The PDK used here is ASAP7 with modified .lib files: the timing, capacitance and power values were changed, while the .lef, .gds and wire RC files are unchanged. All results below are for the modified .lib, and differ from what the original PDK gives.

**src/rtl/mem_initiator_pkg.sv**
```systemverilog
// Shared types and constants for the 6-entry x 8-bit register-file initiator.
package mem_initiator_pkg;

  typedef enum logic [1:0] {
    READ  = 2'b00,
    WRITE = 2'b01,
    CLEAR = 2'b10,
    RSVD  = 2'b11
  } op_e;

  typedef enum logic [2:0] {
    IDLE,
    ISSUE,
    ISSUE_RD,
    WAIT_RD,
    RESP
  } state_e;

  localparam int        MEM_DEPTH     = 6;
  localparam logic [7:0] MEM_RESET_VAL = 8'hFF;

  function automatic logic cmd_legal(input op_e op, input int addr, input int depth);
    return (op != RSVD) && (addr < depth);
  endfunction

endpackage

```
**src/rtl/mem_initiator_if.sv**
```systemverilog
// Host request/response channel plus register-file memory bus for mem_initiator.
interface mem_initiator_if #(
  parameter int ADDR_W = 3,
  parameter int DATA_W = 8
);
  logic              req_valid;
  logic              req_ready;
  logic [1:0]        req_op;
  logic [ADDR_W-1:0] req_addr;
  logic [DATA_W-1:0] req_wdata;
  logic              resp_valid;
  logic              resp_ready;
  logic [DATA_W-1:0] resp_rdata;
  logic              resp_err;
  logic              mem_reset1;
  logic              mem_rd_wr1;
  logic [ADDR_W-1:0] mem_addr1;
  logic [DATA_W-1:0] mem_wr_data1;
  logic [DATA_W-1:0] mem_rd_data1;

  modport master (
    input  req_valid, req_op, req_addr, req_wdata, resp_ready, mem_rd_data1,
    output req_ready, resp_valid, resp_rdata, resp_err,
           mem_reset1, mem_rd_wr1, mem_addr1, mem_wr_data1
  );

  modport slave (
    output req_valid, req_op, req_addr, req_wdata, resp_ready, mem_rd_data1,
    input  req_ready, resp_valid, resp_rdata, resp_err,
           mem_reset1, mem_rd_wr1, mem_addr1, mem_wr_data1
  );
endinterface

```
**src/rtl/mem_initiator.sv**
```systemverilog
// Single-outstanding-command initiator for the 6x8 register-file memory.
// Optional write read-back check: define MEM_INITIATOR_WRITE_VERIFY_EN.
module mem_initiator
  import mem_initiator_pkg::*;
#(
  parameter int ADDR_W = 3,
  parameter int DATA_W = 8,
  parameter int DEPTH  = MEM_DEPTH
) (
  input logic             clk,
  input logic             reset1,
  mem_initiator_if.master bus
);

  state_e            state;
  op_e               op_q;
  op_e               req_op;
  logic              req_ready_q;
  logic              resp_valid_q;
  logic              resp_err_q;
  logic [DATA_W-1:0] resp_rdata_q;
  logic              rd_wr_q;
  logic              clr_q;
  logic [ADDR_W-1:0] addr_q;
  logic [DATA_W-1:0] wdata_q;

  assign req_op = op_e'(bus.req_op);

  assign bus.req_ready    = req_ready_q;
  assign bus.resp_valid   = resp_valid_q;
  assign bus.resp_err     = resp_err_q;
  assign bus.resp_rdata   = resp_rdata_q;
  assign bus.mem_rd_wr1   = rd_wr_q;
  assign bus.mem_addr1    = addr_q;
  assign bus.mem_wr_data1 = wdata_q;
  // Unregistered reset term keeps the memory in reset for exactly as long as we are.
  assign bus.mem_reset1   = reset1 | clr_q;

  always_ff @(posedge clk) begin
    if (reset1) begin
      state        <= IDLE;
      op_q         <= READ;
      req_ready_q  <= 1'b1;
      resp_valid_q <= 1'b0;
      resp_err_q   <= 1'b0;
      resp_rdata_q <= '0;
      rd_wr_q      <= 1'b1;
      clr_q        <= 1'b0;
      addr_q       <= '0;
      wdata_q      <= '0;
    end else begin
      case (state)
        IDLE: begin
          if (bus.req_valid) begin
            op_q         <= req_op;
            req_ready_q  <= 1'b0;
            resp_rdata_q <= '0;
            if (cmd_legal(req_op, int'(bus.req_addr), DEPTH)) begin
              state      <= ISSUE;
              resp_err_q <= 1'b0;
              // Memory-side registers are loaded here so they are live during ISSUE.
              case (req_op)
                READ:  addr_q <= bus.req_addr;
                WRITE: begin
                  addr_q  <= bus.req_addr;
                  wdata_q <= bus.req_wdata;
                  rd_wr_q <= 1'b0;
                end
                default: clr_q <= 1'b1;
              endcase
            end else begin
              state        <= RESP;
              resp_err_q   <= 1'b1;
              resp_valid_q <= 1'b1;
            end
          end
        end

        ISSUE: begin
          rd_wr_q <= 1'b1;
          clr_q   <= 1'b0;
          case (op_q)
            READ: state <= WAIT_RD;
`ifdef MEM_INITIATOR_WRITE_VERIFY_EN
            WRITE: state <= ISSUE_RD;
`else
            WRITE: begin
              state        <= RESP;
              resp_valid_q <= 1'b1;
            end
`endif
            default: begin
              state        <= RESP;
              resp_valid_q <= 1'b1;
            end
          endcase
        end

        // Address is still held from the write, so the read-back needs no setup.
        ISSUE_RD: state <= WAIT_RD;

        WAIT_RD: begin
          resp_rdata_q <= bus.mem_rd_data1;
`ifdef MEM_INITIATOR_WRITE_VERIFY_EN
          if (op_q == WRITE) resp_err_q <= (bus.mem_rd_data1 != wdata_q);
`endif
          state        <= RESP;
          resp_valid_q <= 1'b1;
        end

        RESP: begin
          if (bus.resp_ready) begin
            resp_valid_q <= 1'b0;
            req_ready_q  <= 1'b1;
            state        <= IDLE;
          end
        end

        default: begin
          state        <= IDLE;
          req_ready_q  <= 1'b1;
          resp_valid_q <= 1'b0;
          rd_wr_q      <= 1'b1;
          clr_q        <= 1'b0;
        end
      endcase
    end
  end

endmodule
```
**src/flat_wrapper.sv**
```systemverilog
// flat-port wrapper written by rule: the top's interface ports become plain ports
module mem_initiator_flat import mem_initiator_pkg::*;
#(
  parameter int ADDR_W = 3,
  parameter int DATA_W = 8,
  parameter int DEPTH  = MEM_DEPTH
)
  (clk, reset1, bus_req_valid, bus_req_op, bus_req_addr, bus_req_wdata, bus_resp_ready, bus_mem_rd_data1, bus_req_ready, bus_resp_valid, bus_resp_rdata, bus_resp_err, bus_mem_reset1, bus_mem_rd_wr1, bus_mem_addr1, bus_mem_wr_data1);
  mem_initiator_if #(.ADDR_W(ADDR_W), .DATA_W(DATA_W)) bus_i ();
  input logic clk;
  input logic reset1;
  input wire logic [$bits(bus_i.req_valid)-1:0] bus_req_valid;
  input wire logic [$bits(bus_i.req_op)-1:0] bus_req_op;
  input wire logic [$bits(bus_i.req_addr)-1:0] bus_req_addr;
  input wire logic [$bits(bus_i.req_wdata)-1:0] bus_req_wdata;
  input wire logic [$bits(bus_i.resp_ready)-1:0] bus_resp_ready;
  input wire logic [$bits(bus_i.mem_rd_data1)-1:0] bus_mem_rd_data1;
  output wire logic [$bits(bus_i.req_ready)-1:0] bus_req_ready;
  output wire logic [$bits(bus_i.resp_valid)-1:0] bus_resp_valid;
  output wire logic [$bits(bus_i.resp_rdata)-1:0] bus_resp_rdata;
  output wire logic [$bits(bus_i.resp_err)-1:0] bus_resp_err;
  output wire logic [$bits(bus_i.mem_reset1)-1:0] bus_mem_reset1;
  output wire logic [$bits(bus_i.mem_rd_wr1)-1:0] bus_mem_rd_wr1;
  output wire logic [$bits(bus_i.mem_addr1)-1:0] bus_mem_addr1;
  output wire logic [$bits(bus_i.mem_wr_data1)-1:0] bus_mem_wr_data1;
  assign bus_i.req_valid = bus_req_valid;
  assign bus_i.req_op = bus_req_op;
  assign bus_i.req_addr = bus_req_addr;
  assign bus_i.req_wdata = bus_req_wdata;
  assign bus_i.resp_ready = bus_resp_ready;
  assign bus_i.mem_rd_data1 = bus_mem_rd_data1;
  assign bus_req_ready = bus_i.req_ready;
  assign bus_resp_valid = bus_i.resp_valid;
  assign bus_resp_rdata = bus_i.resp_rdata;
  assign bus_resp_err = bus_i.resp_err;
  assign bus_mem_reset1 = bus_i.mem_reset1;
  assign bus_mem_rd_wr1 = bus_i.mem_rd_wr1;
  assign bus_mem_addr1 = bus_i.mem_addr1;
  assign bus_mem_wr_data1 = bus_i.mem_wr_data1;
  mem_initiator #(.ADDR_W(ADDR_W), .DATA_W(DATA_W), .DEPTH(DEPTH)) u_core (.clk(clk), .reset1(reset1), .bus(bus_i));
endmodule
```
**config.mk**
```make
export PLATFORM = asap7
export DESIGN_NAME = mem_initiator_flat
export DESIGN_NICKNAME = d
export VERILOG_FILES = /design/src/rtl/mem_initiator_pkg.sv /design/src/rtl/mem_initiator_if.sv /design/src/rtl/mem_initiator.sv /design/src/flat_wrapper.sv
export SDC_FILE = /design/constraint.sdc
export NUM_CORES = 1
export LEC_CHECK = 0
export BUFFER_PORTS_ARGS = -buffer_cell BUFx3_ASAP7_75t_R
export CAP_MARGIN = 20
export CORE_MARGIN = 1
export CORE_UTILIZATION = 53
export CORNER = WC
export CTS_CLUSTER_DIAMETER = 5
export DETAILED_ROUTE_END_ITERATION = 16
export PLACE_DENSITY = 0.86
export SYNTH_ARGS = -nofsm -noshare
export SYNTH_HDL_FRONTEND = slang
export SYNTH_SLANG_ARGS = --single-unit
export WC_NLDM_LIB_FILES = /design/modified/asap7sc7p5t_AO_RVT_SS_nldm_211120.lib /design/modified/asap7sc7p5t_INVBUF_RVT_SS_nldm_220122.lib /design/modified/asap7sc7p5t_OA_RVT_SS_nldm_211120.lib /design/modified/asap7sc7p5t_SIMPLE_RVT_SS_nldm_211120.lib /design/modified/asap7sc7p5t_SEQ_RVT_SS_nldm_220123.lib
```
**constraint.sdc**
```tcl
# times in ps, capacitances in fF
create_clock -name clk -period 330 [get_ports clk]
set_clock_uncertainty 15 [all_clocks]
set_input_delay 33 -clock clk [delete_from_list [all_inputs] [get_ports clk]]
set_output_delay 33 -clock clk [all_outputs]
set_load 1 [all_outputs]
```
**asap7_excerpts/config.mk**
```make
# Some lines of asap7/config.mk
# A value set with ?= is a default, which the design's own settings replace.
export DONT_USE_CELLS          = *x1p*_ASAP7* *xp*_ASAP7*
export DONT_USE_CELLS          += SDF* ICG*
export IO_PLACER_H             ?= M4
export IO_PLACER_V             ?= M5
export MIN_ROUTING_LAYER       ?= M2
export MIN_CLK_ROUTING_LAYER   ?= M4
export MAX_ROUTING_LAYER       ?= M7
```
**asap7_excerpts/tech.lef**
```lef
# Some lines of asap7/lef/asap7_tech_1x_201209.lef
LAYER M2
  TYPE ROUTING ;
  DIRECTION HORIZONTAL ;
  WIDTH 0.018 ;
  PITCH 0.045 0.036 ;
END M2
LAYER M3
  TYPE ROUTING ;
  DIRECTION VERTICAL ;
  PITCH 0.036 ;
  WIDTH 0.018 ;
END M3
LAYER M4
  TYPE ROUTING ;
  DIRECTION HORIZONTAL ;
  PITCH 0.048 ;
  WIDTH 0.024 ;
END M4
LAYER M5
  TYPE ROUTING ;
  DIRECTION VERTICAL ;
  PITCH 0.048 ;
  WIDTH 0.024 ;
END M5
LAYER M6
  TYPE ROUTING ;
  DIRECTION HORIZONTAL ;
  PITCH 0.064 ;
  WIDTH 0.032 ;
END M6
LAYER M7
  TYPE ROUTING ;
  DIRECTION VERTICAL ;
  PITCH 0.064 ;
  WIDTH 0.032 ;
  TYPE ROUTING ;
  DIRECTION VERTICAL ;
END M7
# Some lines of asap7/lef/asap7sc7p5t_28_R_1x_220121a.lef
SITE asap7sc7p5t
  CLASS CORE ;
  SIZE 0.054 BY 0.270 ;
END asap7sc7p5t
```
**asap7_excerpts/setRC.tcl**
```tcl
# Some lines of asap7/setRC.tcl
# Resistance in kohm and capacitance in fF, per um of wire. Final timing uses extracted values instead.
set_layer_rc -layer M2 -resistance 4.62311E-02 -capacitance 1.84542E-01
set_layer_rc -layer M3 -resistance 3.63251E-02 -capacitance 1.53955E-01
set_layer_rc -layer M4 -resistance 2.03083E-02 -capacitance 1.89434E-01
set_layer_rc -layer M5 -resistance 1.93005E-02 -capacitance 1.71593E-01
set_layer_rc -layer M6 -resistance 1.18619E-02 -capacitance 1.76146E-01
set_layer_rc -layer M7 -resistance 1.25311E-02 -capacitance 1.47030E-01
set_wire_rc -signal -resistance 3.23151E-02 -capacitance 1.73323E-01
set_wire_rc -clock -resistance 5.13971E-02 -capacitance 1.44549E-01
```
**asap7_excerpts/modified/cells.lib**
```liberty
/* modified .lib (not the original values) */
/* An excerpt, not the whole library; the values are the modified ones that the flow read. Cells:
   for some kinds of gate, the type with the most total area after synthesis of the first run. Some
   cells of the worst setup path after synthesis of the first run are included. Delay tables are
   given for some arcs of that path, cut to the rows and columns near its slews and loads. Of an
   arc's conditions, only those that set its delay on the path are kept. The other tables are
   samples, cut to their first index points. All files have the units and conditions of the first.
   Other cells, attributes and tables are omitted. */
/* /design/modified/asap7sc7p5t_AO_RVT_SS_nldm_211120.lib (modified) */
library (asap7sc7p5t_AO_RVT_SS_nldm_211120) {
  delay_model : table_lookup;
  capacitive_load_unit (1,ff);
  leakage_power_unit : "1pW";
  time_unit : "1ps";
  voltage_unit : "1V";
  input_threshold_pct_fall : 50;
  input_threshold_pct_rise : 50;
  nom_voltage : 0.63;
  output_threshold_pct_fall : 50;
  output_threshold_pct_rise : 50;
  slew_lower_threshold_pct_fall : 10;
  slew_lower_threshold_pct_rise : 10;
  slew_upper_threshold_pct_fall : 90;
  slew_upper_threshold_pct_rise : 90;
  lu_table_template (delay_template_7x7_x1) {
    variable_1 : input_net_transition;
    variable_2 : total_output_net_capacitance;
  }
  cell (AO21x1_ASAP7_75t_R) {
    area : 0.08748;
    leakage_power () {
      value : 1164.77;
    }
    pin (Y) {
      direction : output;
      function : "(A1 * A2) + (B)";
      timing () {
        related_pin : "A1";
        timing_sense : positive_unate;
        timing_type : combinational;
        cell_rise (delay_template_7x7_x1) {
          index_1 ("5, 10, 20");
          index_2 ("0.72, 1.44");
          values ( \
            "18.6431, 22.6102", \
            "19.5971, 23.5666", \
            "21.4423, 25.3859" \
          );
        }
      }
    }
    pin (A1) {
      direction : input;
      capacitance : 0.45791;
    }
    pin (A2) {
      direction : input;
      capacitance : 0.470144;
    }
    pin (B) {
      direction : input;
      capacitance : 0.470935;
    }
  }
}
/* /design/modified/asap7sc7p5t_INVBUF_RVT_SS_nldm_220122.lib (modified) */
library (asap7sc7p5t_INVBUF_RVT_SS_nldm_211120) {
  lu_table_template (delay_template_7x7_x1) {
    variable_1 : input_net_transition;
    variable_2 : total_output_net_capacitance;
  }
  power_lut_template (power_template_7x7_x1) {
    variable_1 : input_transition_time;
    variable_2 : total_output_net_capacitance;
  }
  cell (BUFx12f_ASAP7_75t_R) {
    area : 0.26244;
    pin (Y) {
      direction : output;
      function : "A";
      timing () {
        related_pin : "A";
        timing_sense : positive_unate;
        timing_type : combinational;
        cell_fall (delay_template_7x7_x1) {
          index_1 ("5, 10, 20");
          index_2 ("5.76, 11.52");
          values ( \
            "18.4796, 21.2027", \
            "19.8889, 22.5958", \
            "22.6663, 25.3813" \
          );
        }
      }
    }
    pin (A) {
      direction : input;
      capacitance : 1.56657;
    }
  }
  cell (BUFx6f_ASAP7_75t_R) {
    area : 0.1458;
    leakage_power () {
      value : 3394.63;
    }
    pin (Y) {
      direction : output;
      function : "A";
      internal_power () {
        related_pin : "A";
        rise_power (power_template_7x7_x1) {
          index_1 ("5, 10, 20");
          index_2 ("2.88, 5.76");
          values ( \
            "0.393407, 0.41015", \
            "0.3888, 0.405204", \
            "0.377528, 0.391107" \
          );
        }
      }
    }
    pin (A) {
      direction : input;
      capacitance : 0.805853;
    }
  }
  cell (INVx1_ASAP7_75t_R) {
    area : 0.04374;
    leakage_power () {
      value : 608.156;
    }
    pin (Y) {
      direction : output;
      function : "!A";
      timing () {
        related_pin : "A";
        timing_sense : negative_unate;
        timing_type : combinational;
        cell_rise (delay_template_7x7_x1) {
          index_1 ("5, 10, 20");
          index_2 ("0.72, 1.44");
          values ( \
            "8.14754, 11.9911", \
            "9.59851, 13.4686", \
            "12.4722, 16.4236" \
          );
        }
      }
    }
    pin (A) {
      direction : input;
      capacitance : 0.474588;
    }
  }
}
/* /design/modified/asap7sc7p5t_OA_RVT_SS_nldm_211120.lib (modified) */
library (asap7sc7p5t_OA_RVT_SS_nldm_211120) {
  lu_table_template (delay_template_7x7_x1) {
    variable_1 : input_net_transition;
    variable_2 : total_output_net_capacitance;
  }
  power_lut_template (power_template_7x7_x1) {
    variable_1 : input_transition_time;
    variable_2 : total_output_net_capacitance;
  }
  cell (OA211x2_ASAP7_75t_R) {
    area : 0.11664;
    leakage_power () {
      value : 1683.54;
    }
    pin (Y) {
      direction : output;
      function : "(A1 * B * C) + (A2 * B * C)";
      timing () {
        related_pin : "B";
        timing_sense : positive_unate;
        timing_type : combinational;
        when : "(A1 * !A2 * C)";
        cell_rise (delay_template_7x7_x1) {
          index_1 ("5, 10, 20, 40");
          index_2 ("1.44, 2.88");
          values ( \
            "31.8657, 37.1918", \
            "33.0124, 38.3607", \
            "35.1792, 40.5222", \
            "39.4296, 44.7561" \
          );
        }
      }
      internal_power () {
        related_pin : "C";
        when : "(!A1 * A2 * B)";
        rise_power (power_template_7x7_x1) {
          index_1 ("5, 10");
          index_2 ("1.44, 2.88");
          values ( \
            "0.161508, 0.165741", \
            "0.160749, 0.164994" \
          );
        }
      }
    }
    pin (A1) {
      direction : input;
      capacitance : 0.371065;
    }
    pin (A2) {
      direction : input;
      capacitance : 0.39475;
    }
    pin (B) {
      direction : input;
      capacitance : 0.299252;
    }
    pin (C) {
      direction : input;
      capacitance : 0.307628;
    }
  }
}
/* /design/modified/asap7sc7p5t_SIMPLE_RVT_SS_nldm_211120.lib (modified) */
library (asap7sc7p5t_SIMPLE_RVT_SS_nldm_211120) {
  lu_table_template (delay_template_7x7_x1) {
    variable_1 : input_net_transition;
    variable_2 : total_output_net_capacitance;
  }
  cell (AND2x2_ASAP7_75t_R) {
    area : 0.08748;
    leakage_power () {
      value : 1874.52;
    }
    pin (Y) {
      direction : output;
      function : "(A * B)";
      timing () {
        related_pin : "A";
        timing_sense : positive_unate;
        timing_type : combinational;
        cell_rise (delay_template_7x7_x1) {
          index_1 ("5, 10, 20");
          index_2 ("1.44, 2.88");
          values ( \
            "19.5488, 23.4686", \
            "20.5339, 24.4517", \
            "22.3436, 26.2493" \
          );
        }
      }
    }
    pin (A) {
      direction : input;
      capacitance : 0.366947;
    }
    pin (B) {
      direction : input;
      capacitance : 0.402118;
    }
  }
  cell (NAND2x1_ASAP7_75t_R) {
    area : 0.08748;
    leakage_power () {
      value : 703.731;
    }
    pin (Y) {
      direction : output;
      function : "(!A) + (!B)";
    }
    pin (A) {
      direction : input;
      capacitance : 0.693674;
    }
    pin (B) {
      direction : input;
      capacitance : 0.693333;
    }
  }
  cell (NAND2x2_ASAP7_75t_R) {
    area : 0.1458;
    pin (Y) {
      direction : output;
      function : "(!A) + (!B)";
      timing () {
        related_pin : "A";
        timing_sense : negative_unate;
        timing_type : combinational;
        cell_fall (delay_template_7x7_x1) {
          index_1 ("20, 40, 80, 160");
          index_2 ("1.44, 2.88");
          values ( \
            "10.2901, 12.7478", \
            "12.8423, 15.8125", \
            "16.3159, 20.1928", \
            "20.2185, 25.7629" \
          );
        }
      }
    }
    pin (A) {
      direction : input;
      capacitance : 1.34342;
    }
    pin (B) {
      direction : input;
      capacitance : 1.43321;
    }
  }
  cell (NOR2x1_ASAP7_75t_R) {
    area : 0.08748;
    leakage_power () {
      value : 1109.07;
    }
    pin (Y) {
      direction : output;
      function : "(!A * !B)";
      timing () {
        related_pin : "A";
        timing_sense : negative_unate;
        timing_type : combinational;
        cell_rise (delay_template_7x7_x1) {
          index_1 ("5, 10");
          index_2 ("0.72, 1.44, 2.88");
          values ( \
            "9.62184, 12.8304, 19.1775", \
            "10.748, 13.9804, 20.3536" \
          );
        }
      }
    }
    pin (A) {
      direction : input;
      capacitance : 0.68635;
    }
    pin (B) {
      direction : input;
      capacitance : 0.697627;
    }
  }
  cell (OR5x1_ASAP7_75t_R) {
    area : 0.11664;
    leakage_power () {
      value : 480.127;
    }
    pin (Y) {
      direction : output;
      function : "(A) + (B) + (C) + (D) + (E)";
      timing () {
        related_pin : "C";
        timing_sense : positive_unate;
        timing_type : combinational;
        cell_fall (delay_template_7x7_x1) {
          index_1 ("10, 20");
          index_2 ("0.72, 1.44, 2.88");
          values ( \
            "57.3511, 63.3014, 72.7136", \
            "58.9084, 64.8434, 74.2274" \
          );
        }
      }
    }
    pin (A) {
      direction : input;
      capacitance : 0.449244;
    }
    pin (B) {
      direction : input;
      capacitance : 0.404307;
    }
    pin (C) {
      direction : input;
      capacitance : 0.40287;
    }
    pin (D) {
      direction : input;
      capacitance : 0.404061;
    }
    pin (E) {
      direction : input;
      capacitance : 0.438653;
    }
  }
}
/* /design/modified/asap7sc7p5t_SEQ_RVT_SS_nldm_220123.lib (modified) */
library (asap7sc7p5t_SEQ_RVT_SS_nldm_220123) {
  lu_table_template (delay_template_7x7) {
    variable_1 : input_net_transition;
    variable_2 : total_output_net_capacitance;
  }
  power_lut_template (passive_power_template_7x1) {
    variable_1 : input_transition_time;
  }
  cell (DFFHQNx1_ASAP7_75t_R) {
    area : 0.2916;
    leakage_power () {
      value : 2266.73;
    }
    pin (QN) {
      direction : output;
      function : "IQN";
      timing () {
        related_pin : "CLK";
        timing_sense : non_unate;
        timing_type : rising_edge;
        cell_rise (delay_template_7x7) {
          index_1 ("5, 10");
          index_2 ("2.88, 5.76");
          values ( \
            "85.4849, 105.752", \
            "87.2203, 107.484" \
          );
        }
      }
    }
    pin (CLK) {
      direction : input;
      capacitance : 0.410907;
      internal_power () {
        when : "(!D * !QN)";
        fall_power (passive_power_template_7x1) {
          index_1 ("5, 10");
          values ( \
            "0.546075, 0.543531" \
          );
        }
      }
    }
    pin (D) {
      direction : input;
      capacitance : 0.482748;
    }
    ff (IQN,IQNN) {
      clocked_on : "CLK";
      next_state : "!D";
    }
  }
}
```
The following results are with the modified .lib, not the original.
* Cells and area after synthesis of the first run, for the excerpt's cell types *
cells by type
  cell type                      number  area of all instances (um^2)
  DFFHQNx1                       29      8.456
  BUFx6f                         14      2.041
  OA211x2                        15      1.750
  INVx1                          38      1.662
  NAND2x1                        19      1.662
  AND2x2                         13      1.137
  AO21x1                         3       0.262
  BUFx12f                        1       0.262
  OR5x1                          2       0.233
  NAND2x2                        1       0.146
  NOR2x1                         1       0.087
  types not in the excerpt (18)  38      4.359
  total                          174     22.060

* Slew, load and delay along the worst setup path after synthesis of the first run *
Ideal clock, no wire load.

launch
  kind = register to register
  launch clock arrival = 0.0 ps

arcs
  cell type  pins       edges         input transition (ps)  load capacitance (fF)  cell delay (ps)
  DFFHQNx1   CLK -> QN  rise -> rise  0.0                    3.91                   91.0
  NAND2x2    A -> Y     rise -> fall  69.7                   2.11                   17.1
  OR5x1      C -> Y     fall -> fall  16.3                   0.80                   59.0
  BUFx6f     A -> Y     fall -> fall  22.8                   5.73                   25.8
  BUFx12f    A -> Y     fall -> fall  13.3                   4.54                   20.2
  NAND2x1    B -> Y     fall -> rise  9.1                    0.30                   7.7
  OA211x2    B -> Y     rise -> rise  14.9                   0.81                   31.7
  BUFx6f     A -> Y     rise -> rise  14.9                   0.48                   16.4

at the end point
  data arrival time = 269.0 ps
  required time = 289.7 ps
  slack = 20.7 ps

The following results are with the modified .lib, not the original.
==> impl_metrics.csv, run 1 <==
group,metric,value,unit
status,status,"completed",
finish,area_growth,24.1,%
detailed_routing,drt_drc_violations_left,0,
global_routing,grt_max_degree,26,
hold_path,holdPathStages,2,
pwr,power.density,7980,mW/mm^2
timing,hold_violations,0,
clock_network,cts_tree,"done",
clock_network,h-tree-depth,2,
global_routing,grt_pass1_vias,1539,
global_routing,grt_usage,7.12,%
finish,finish.utilization,69.2,%
floorplan,fp.dieArea,71.4,sq um
floorplan,row_count,23,
detailed_routing,ant_nets,0,
placed_design,gp_congestion,0.490,
detailed_routing,dr_total_vias,1564,
timing,min_period_over_period,91.9,%
logic_synthesis,synthCells,174,
logic_synthesis,syn_avg_cell_area,0.127,sq um
worst_setup_path,end_kind,"flip-flop",
clock_network,postCtsSetupRepairBufs,0,
logic_synthesis,synth_nets,199,
clock_network,cts.sinks,29,
clock_network,cts_buffer_depth,2,
worst_setup_path,worstPathArrival,327,ps
detailed_routing,viasPerCell,5.63,
timing,slew_headroom,49.8,%
logic_synthesis,ys_ff_latch,29,
global_routing,grt_pass1_wl,634,microns
clock_network,clk_latency,52,ps
timing,worst_pin_slew,161,ps
finish,drive_gt1_share,50.9,%
job,max_cap_violations,0,
logic_synthesis,synth.most_common_cell,"INVx1",
worst_setup_path,path_class,"reg -> reg",
finish,fillers,221,
finish,antenna_cells,0,
logic_synthesis,syn-cell-area,22.1,sq um
finish,fin_nets,256,
logic_synthesis,ys.flop_type,"DFFHQNx1",
floorplan,boundaryPins,49,
finish,seq_area,8.46,sq um
worst_setup_path,start_kind,"flip-flop",
finish,multi_input_comb_area,9.05,sq um
clock_network,numCtsBuffers,5,
timing,slew_viol_final,0,
logic_synthesis,synth_common_cells,"38 x INVx1, 29 x DFFHQNx1, 19 x NAND2x1, 15 x OA211x2, 14 x BUFx6f",
pwr,peakVddDrop,2840,uV
floorplan,die_h,8.45,microns
floorplan,start_util,55.7,%
worst_setup_path,rr_worst_depth,5,
logic_synthesis,yosys.area.top_type_share,38.3,%
timing,fmaxAchievable,3300,MHz
detailed_routing,wl_m4,38,microns
detailed_routing,wirelength,375,microns
clock_network,path_clk_slew,30,ps
timing,tns,0,ps
floorplan,core-area,39.6,sq um
placed_design,io_buffers,48,
detailed_routing,drtPass1Iterations,3,
timing,fin_crit,303,ps
floorplan,die_w,8.45,microns
logic_synthesis,yosysTopAreaCell,"DFFHQNx1",
logic_synthesis,seq_area_frac_synth,38.3,%
detailed_routing,first_iter_violations,18,
detailed_routing,wl_m3,170,microns
logic_synthesis,yosysWarningCount,1,
detailed_routing,wl_m2,138,microns
clock_network,cts_repair_resize_count,0,
logic_synthesis,async_flop_share,0,%
worst_setup_path,worstPathMaxFanout,7,
logic_synthesis,synth_cell_types,29,
worst_setup_path,critPathRequiredTime,354,ps
global_routing,overflow,0,
timing,rsz0062_at_grt,"false",
detailed_routing,avgRoutedWirePerCell,1.35,microns
clock_network,cts_root_buf,"BUFx2",
hold_path,holdCritPathClass,"in -> reg",
timing,setup_viol,0,
placed_design,hpwl,281,microns
logic_synthesis,ys_top_cells_by_area,"DFFHQNx1 38%, BUFx6f 9.3%, OA211x2 7.9%",
pwr,power.leakage,264,nW
clock_network,holdBufCountCts,21,
-- layer usage --
metal	global-route usage [%]	part of all wire (%)	up-vias
M7	0	0	-
M6	0	0	0
M5	3.91	7.5	0
M4	3.48	10	35
M3	13.3	45	84
M2	14.5	37	782
M1	-	-	663
-- report_power, final --
group | switching (mW) | total, mW | leakage (nW) | internal (mW)
registers | 0.00441 | 0.117 | 55.7 | 0.112
logic | 0.0215 | 0.0566 | 202 | 0.0350
clock network | 0.0251 | 0.0453 | 5.93 | 0.0201
total | 0.0510 | 0.218 | 264 | 0.167
-- final cells by class --
| type | count | area share, % |
|---|---|---|
| Clock buffer | 6 | 1.76 |
| Clock inverter | 2 | 0.532 |
| Inverter | 38 | 6.07 |
| Multi-Input combinational cell | 84 | 33.1 |
| Sequential cell | 29 | 30.9 |
| Tap cell | 46 | 4.90 |
| Timing Repair Buffer | 73 | 22.8 |
-- cells by family (layout without fill, tap and decap cells) --
logic type / Yosys count / after routing / share of synthesized area [%]
DFF: 29 / 29 / 38.3
AOI/OAI and AO/OA: 37 / 37 / 21.2
and+or+nand+nor: 47 / 47 / 19.9
buffers and inverters: 61 / 119 / 20.6
-- per-stage QoR --
step           power [mW]  hold WS [ps]  area, sq um  std cells  setup WS, ps
2_1_floorplan       0.165          9.24         22.1        174          20.7
3_3_place_gp        0.173          29.4         25.2        248          44.1
3_5_place_dp        0.173          29.5         25.2        248          39.8
4_1_cts             0.219         0.740         27.3        277          28.3
5_1_grt             0.225         0.319         27.4        278          17.6
6_report            0.218          2.57         27.4        278          26.7
-- flip-flops by register name, summed over array words and instances (netlist names) --
signal	cells
u_core.bus.resp_rdata	8
u_core.bus.req_ready	1
u_core.bus.mem_addr1	3
u_core.op_q	2
u_core.bus.mem_rd_wr1	1
u_core.bus.resp_err	1
u_core.clr_q	1
u_core.state	3
u_core.bus.mem_wr_data1	8
u_core.bus.resp_valid	1
-- path summary, 6_finish.rpt --
path	start	end	slack, ps
hold / removal	bus_req_op[0]	u_core.op_q[0]	3
setup / recovery	u_core.state[0]	u_core.bus.resp_valid	27
setup reg to reg	u_core.state[0]	u_core.bus.resp_valid	27
hold reg to reg	u_core.clr_q	u_core.clr_q	55
-- cell usage in the layout (no fill, tap or decap) --
master	netlist	layout
OR5x1	2	2
AOI22x1	1	1
AO32x1	2	2
BUFx5	0	1
AOI211x1	1	1
NOR2x1	1	1
NAND3x1	1	1
AO31x2	1	1
OR2x2	2	2
AO22x1	1	1
INVx3	0	2
NAND2x1	19	19
NAND2x2	1	1
AND3x1	2	2
AND4x1	1	1
AO22x2	1	1
OR3x1	2	2
BUFx3	0	48
DFFHQNx1	29	29
OA211x2	15	15
AO21x1	3	3
AND5x1	1	1
AND2x2	13	13
OR4x1	1	1
INVx1	38	38
OAI22x1	8	8
AOI21x1	1	1
BUFx2	8	27
OR4x2	1	1
OA21x2	3	3
BUFx6f	14	3
-- worst max-delay path, stage by stage, from the launching register on --
cell and delay, ps:
DFFHQNx1 104, AND2x2 36, OA211x2 47, OR4x1 50
AOI211x1 16, BUFx2 22
Power figures use the tool's default switching activity.
==> inputs of run 2 (changes only) <==
--- a/config.mk
+++ b/config.mk
@@ -5,6 +5,7 @@
 export SDC_FILE = /design/constraint.sdc
 export NUM_CORES = 1
 export LEC_CHECK = 0
+export ABC_AREA = 1
 export BUFFER_PORTS_ARGS = -buffer_cell BUFx3_ASAP7_75t_R
 export CAP_MARGIN = 20
 export CORE_MARGIN = 1
The following results are with the modified .lib, not the original.
==> run 2 against run 1 <==
First-iteration DRC count up 56%. Global-route usage up 1.0 points. Non-clock buffer count up 31. Largest power group is now combinational logic. Sequential share of layout area down 4.8 points. Maximum frequency up 4.5%. Die area up 3.4%. Combinational power rose to 2.8 times the previous value. Synthesized area up 4.5%. Clock power down 18%. Via count up 13%. Synthesized cell count up 1.7%.
==> impl_metrics.csv, run 2 <==
group,metric,value,unit
pwr,p_total,335,uW
logic_synthesis,yosysTopAreaCell,"DFFHQNx1",
timing,setup_ws,39.8,ps
pwr,pwr-share-seq,42.3,%
placed_design,preCtsSetupSlack,60.7,ps
worst_setup_path,critPathRequiredTime,351,ps
logic_synthesis,yosys.area.top_type_share,36.7,%
floorplan,die_h,8.59,microns
pwr,p_comb_share,46.5,%
finish,final_cell_mix,"57 x BUFx2, 48 x BUFx3, 31 x INVx1",
logic_synthesis,seq_area_frac_synth,36.7,%
finish,final_common_cell,"BUFx2",
clock_network,clk_latency,53,ps
finish,area_growth,40.9,%
clock_network,h-tree-depth,2,
worst_setup_path,worstPathMaxFanout,10,
clock_network,cts_root_buf,"BUFx2",
detailed_routing,ant_nets,0,
finish,finish.utilization,76.7,%
timing,whs,5.81,ps
hold_path,holdCritPathClass,"in -> reg",
placed_design,io_buffers,48,
timing,rsz0062_at_grt,"false",
worst_setup_path,start_kind,"flip-flop",
floorplan,start_util,54.4,%
timing,tns,0,ps
logic_synthesis,ys_top_cells_by_area,"DFFHQNx1 37%, NAND2x1 9.5%, AOI21x1 7.6%",
clock_network,cts_tree,"done",
logic_synthesis,synth_common_cells,"31 x INVx1, 29 x DFFHQNx1, 25 x NAND2x1, 15 x AOI21x1, 14 x OAI21x1",
logic_synthesis,async_flop_share,0,%
pwr,p_sw,105,uW
logic_synthesis,yosysWarningCount,1,
pwr,clockPowerShare,11.1,%
floorplan,fp.dieArea,73.9,sq um
global_routing,overflow,0,
logic_synthesis,ys.flop_type,"DFFHQNx1",
floorplan,row_count,24,
clock_network,cts_buffer_depth,2,
detailed_routing,wirelength,446,microns
floorplan,die_w,8.59,microns
pwr,power.leakage,296,nW
timing,worst_pin_slew,71.7,ps
clock_network,numCtsBuffers,5,
logic_synthesis,synthCells,177,
logic_synthesis,syn-cell-area,23.1,sq um
pwr,peakVddDrop,2590,uV
worst_setup_path,end_kind,"flip-flop",
finish,antenna_cells,0,
detailed_routing,drtPass1Iterations,2,
job,max_cap_violations,0,
timing,min_period_over_period,87.9,%
clock_network,cts.sinks,29,
timing,setup_viol,0,
pwr,intPower,230,uW
timing,fmaxAchievable,3450,MHz
timing,slew_viol_final,0,
clock_network,postCtsSetupRepairBufs,0,
placed_design,hpwl,302,microns
logic_synthesis,syn_avg_cell_area,0.130,sq um
placed_design,gp_congestion,0.497,
detailed_routing,dr_total_vias,1764,
logic_synthesis,ys_ff_latch,29,
worst_setup_path,worstPathArrival,311,ps
clock_network,path_clk_slew,31,ps
timing,hold_violations,0,
logic_synthesis,synth.most_common_cell,"INVx1",
detailed_routing,first_iter_violations,28,
logic_synthesis,synth_nets,202,
pwr,power.density,10300,mW/mm^2
finish,drive_gt1_share,49.1,%
detailed_routing,avgRoutedWirePerCell,1.36,microns
worst_setup_path,path_class,"reg -> reg",
global_routing,grt_pass1_wl,766,microns
finish,fin_nets,305,
logic_synthesis,synth_cell_types,20,
timing,fin_crit,290,ps
detailed_routing,drt_drc_violations_left,0,
pwr,p_sw_share,31.3,%
status,status,"completed",
global_routing,grt_max_degree,18,
timing,slew_headroom,77.6,%
global_routing,grt_usage,8.14,%
floorplan,boundaryPins,49,
floorplan,core-area,42.3,sq um
global_routing,grt_pass1_vias,1834,
detailed_routing,viasPerCell,5.39,
-- run 2: changes by cell type after synthesis, moves of 8 or more --
cell	change
NOR2x2	+10
AOI21x1	+14
OA211x2	-15
OAI21x1	+14
BUFx6f	-11
OAI22x1	-8
NAND3x1	+9
-- run 2: metrics by stage --
step	std cells	cell area (sq um)
detailed placement	269	28.2
floorplan	177	23.1
finish	327	32.5
global placement	269	28.2
global route	327	32.5
CTS	327	32.5
-- run 2: area by class of cell --
class,instances,area [sq um]
multi-input cells,107,12.1
clock inverters,1,0.0729
repair buffers,104,8.57
flip-flops and latches,29,8.46
fillers,232,9.87
clock buffers,5,0.365
well taps,48,1.40
inverters,33,1.47
-- run 2: kinds of logic (layout without fill, tap and decap cells) --
family,after synthesis,after routing,synth area share [%]
and+or+nand+nor,72,72,35.2
buffers and inverters,41,143,10.7
AOI/OAI and AO/OA,35,35,17.4
DFF,29,29,36.7
-- run 2: critical path, stage by stage (launching register included) --
cell      delay, ps
DFFHQNx1         94
INVx1            21
NAND2x1          25
NOR2x2           29
INVx2            36
NAND3x1          16
AOI21x1          13
BUFx2            22
-- run 2: timing repair --
item,CTS,global route
hold buffers,52,0
gates resized for setup,0,0
endpoints found under the setup margin,0,0
hold endpoints to repair,25,0
-- run 2: power by group through the flow --
stage | Sequential (mW) | Combinational (mW) | Clock, mW
4_1_cts | 0.142 | 0.156 | 0.0380
5_1_grt | 0.143 | 0.163 | 0.0412
6_report | 0.142 | 0.156 | 0.0373
3_3_place_gp | 0.145 | 0.146 | 0
3_5_place_dp | 0.146 | 0.147 | 0
2_1_floorplan | 0.144 | 0.124 | 0
-- run 2: worst paths after layout --
path                            depth (start not counted)                   from  slack [ps]                       end
worst max-delay path                                    7        u_core.state[1]          40  u_core.bus.resp_rdata[3]
worst min-delay path                                    5          bus_req_valid           6       u_core.bus.resp_err
worst max register to register                          7        u_core.state[1]          40  u_core.bus.resp_rdata[3]
worst min register to register                          1  u_core.bus.resp_valid          53     u_core.bus.resp_valid
-- run 2: layer usage --
metal	GRT usage (%)	vias to the layer above	routed length, microns
M1	-	744	-
M4	3.78	29	32
M3	16.8	89	222
M2	14.7	902	164
M6	0	0	0
M5	4.31	0	25
M7	0	-	0
==> inputs of run 3 (changes only) <==
==> constraint.sdc (replaced) <==
# times in ps, capacitances in fF
create_clock -name clk -period 330 [get_ports clk]
set_clock_uncertainty 15 [all_clocks]
set_input_delay 16.5 -clock clk [delete_from_list [all_inputs] [get_ports clk]]
set_output_delay 16.5 -clock clk [all_outputs]
set_load 1 [all_outputs]
The following results are with the modified .lib, not the original.
==> run 3 against run 2 <==
Global-route usage increased by 0.21 points. Worst hold slack got worse by 0.68 ps. Critical path type unchanged. Largest cell class unchanged. Core utilization increased by 3.1 points.
==> impl_metrics.csv, run 3 (synthesis results as in run 2) <==
group,metric,value,unit
finish,fillers,198,
finish,drive_gt1_share,52.2,%
detailed_routing,wl_m2,164,microns
timing,setup_viol,0,
floorplan,core-area,42.3,sq um
detailed_routing,wirelength,466,microns
detailed_routing,first_iter_violations,36,
floorplan,boundaryPins,49,
pwr,intPower,234,uW
timing,fin_crit,289,ps
pwr,power.leakage,307,nW
global_routing,overflow,0,
hold_path,holdCritPathClass,"in -> reg",
detailed_routing,top_layer,"M5",
pwr,clockPowerShare,11.0,%
finish,final_area,33.8,sq um
finish,multi_input_comb_area,12.1,sq um
timing,tns,0,ps
detailed_routing,avgRoutedWirePerCell,1.35,microns
pwr,p_sw_share,31.2,%
timing,slew_headroom,79.2,%
floorplan,die_w,8.59,microns
clock_network,cts_tree,"done",
worst_setup_path,path_class,"reg -> reg",
global_routing,grt_max_degree,17,
finish,final_cell_mix,"75 x BUFx2, 48 x BUFx3, 31 x INVx1",
clock_network,cts_root_buf,"BUFx2",
timing,slew_viol_final,0,
detailed_routing,viasPerCell,5.26,
floorplan,row_count,24,
detailed_routing,drtPass1Iterations,4,
clock_network,clk_latency,53,ps
worst_setup_path,worstPathMaxFanout,10,
placed_design,gp_congestion,0.497,
global_routing,grt_pass1_vias,1862,
worst_setup_path,critPathRequiredTime,351,ps
finish,final_common_cell,"BUFx2",
clock_network,cts_buffer_depth,2,
detailed_routing,drt_drc_violations_left,0,
finish,area_growth,46.6,%
job,max_cap_violations,0,
pwr,p_comb_share,47.3,%
floorplan,start_util,54.4,%
detailed_routing,ant_nets,0,
timing,rsz0062_at_grt,"false",
detailed_routing,dr_total_vias,1814,
worst_setup_path,start_kind,"flip-flop",
finish,seq_area,8.46,sq um
clock_network,cts.sinks,29,
global_routing,grt_usage,8.35,%
pwr,p_sw,106,uW
status,status,"completed",
timing,min_period_over_period,87.6,%
global_routing,grt_pass1_wl,787,microns
clock_network,path_clk_slew,30,ps
placed_design,placed_area,28.2,sq um
placed_design,hpwl,302,microns
clock_network,cts_repair_resize_count,0,
worst_setup_path,end_kind,"flip-flop",
floorplan,fp.dieArea,73.9,sq um
timing,fmaxAchievable,3460,MHz
pwr,pwr-share-seq,41.7,%
placed_design,io_buffers,48,
finish,antenna_cells,0,
clock_network,h-tree-depth,2,
pwr,peakVddDrop,2690,uV
floorplan,die_h,8.59,microns
clock_network,numCtsBuffers,5,
finish,fin_nets,323,
timing,worst_pin_slew,66.6,ps
pwr,p_total,341,uW
detailed_routing,wl_m4,43,microns
pwr,power.density,10100,mW/mm^2
timing,hold_violations,0,
worst_setup_path,worstPathArrival,311,ps
detailed_routing,wl_m3,239,microns
[run 3: final timing paths]
path	from	to	slack (ps)	cells past startpoint
worst max-delay path	u_core.state[1]	u_core.bus.resp_rdata[4]	41	7
worst min-delay path	bus_req_wdata[0]	u_core.bus.mem_wr_data1[0]	5	5
worst max register to register	u_core.state[1]	u_core.bus.resp_rdata[4]	41	7
worst min register to register	u_core.bus.resp_valid	u_core.bus.resp_valid	53	1
[run 3: final cells by class]
type                    instances  area share, %
clock buffers                   5           1.08
multi-input cells             107           35.9
inverters                      33           4.36
well taps                      48           4.14
flip-flops and latches         29           25.0
repair buffers                122           29.3
clock inverters                 1          0.216
[run 3: power by group through the flow]
stage	Combinational, mW	Clock, mW	Sequential, mW
global route	0.169	0.0411	0.143
finish	0.161	0.0374	0.142
floorplan	0.124	0	0.144
detailed placement	0.147	0	0.146
CTS	0.160	0.0380	0.142
global placement	0.146	0	0.145
[run 3: stage by stage]
| stage | instances | worst slack, ps | utilization, % | hold slack, ps |
|---|---|---|---|---|
| 2_1_floorplan | 177 | 64.1 | - | 4.36 |
| 3_3_place_gp | 269 | 64.9 | 66.7 | 23.7 |
| 3_5_place_dp | 269 | 60.7 | 66.7 | 24.4 |
| 4_1_cts | 338 | 44.8 | 78.6 | 0.985 |
| 5_1_grt | 345 | 29.8 | 79.8 | 1.20 |
| 6_report | 345 | 40.9 | 79.8 | 5.13 |
[run 3: layer usage]
| metal | vias to the layer above | global-route usage (%) |
|---|---|---|
| M1 | 780 | - |
| M2 | 924 | 14.4 |
| M3 | 84 | 17.8 |
| M4 | 26 | 4.50 |
| M5 | 0 | 3.79 |
| M6 | 0 | 0 |
| M7 | - | 0 |
[run 3: what timing repair did]
item,4_1_cts,5_1_grt
setup buffers,0,0
hold buffers,63,7
endpoints found under the hold margin,27,7
endpoints found under the setup margin,0,0
[run 3: critical path: stages, from the launching register on]
cell and delay [ps]:
DFFHQNx1 93, INVx1 21, NAND2x1 25, NOR2x2 29, INVx2 35, NAND3x1 17, AOI21x1 13, BUFx2 21
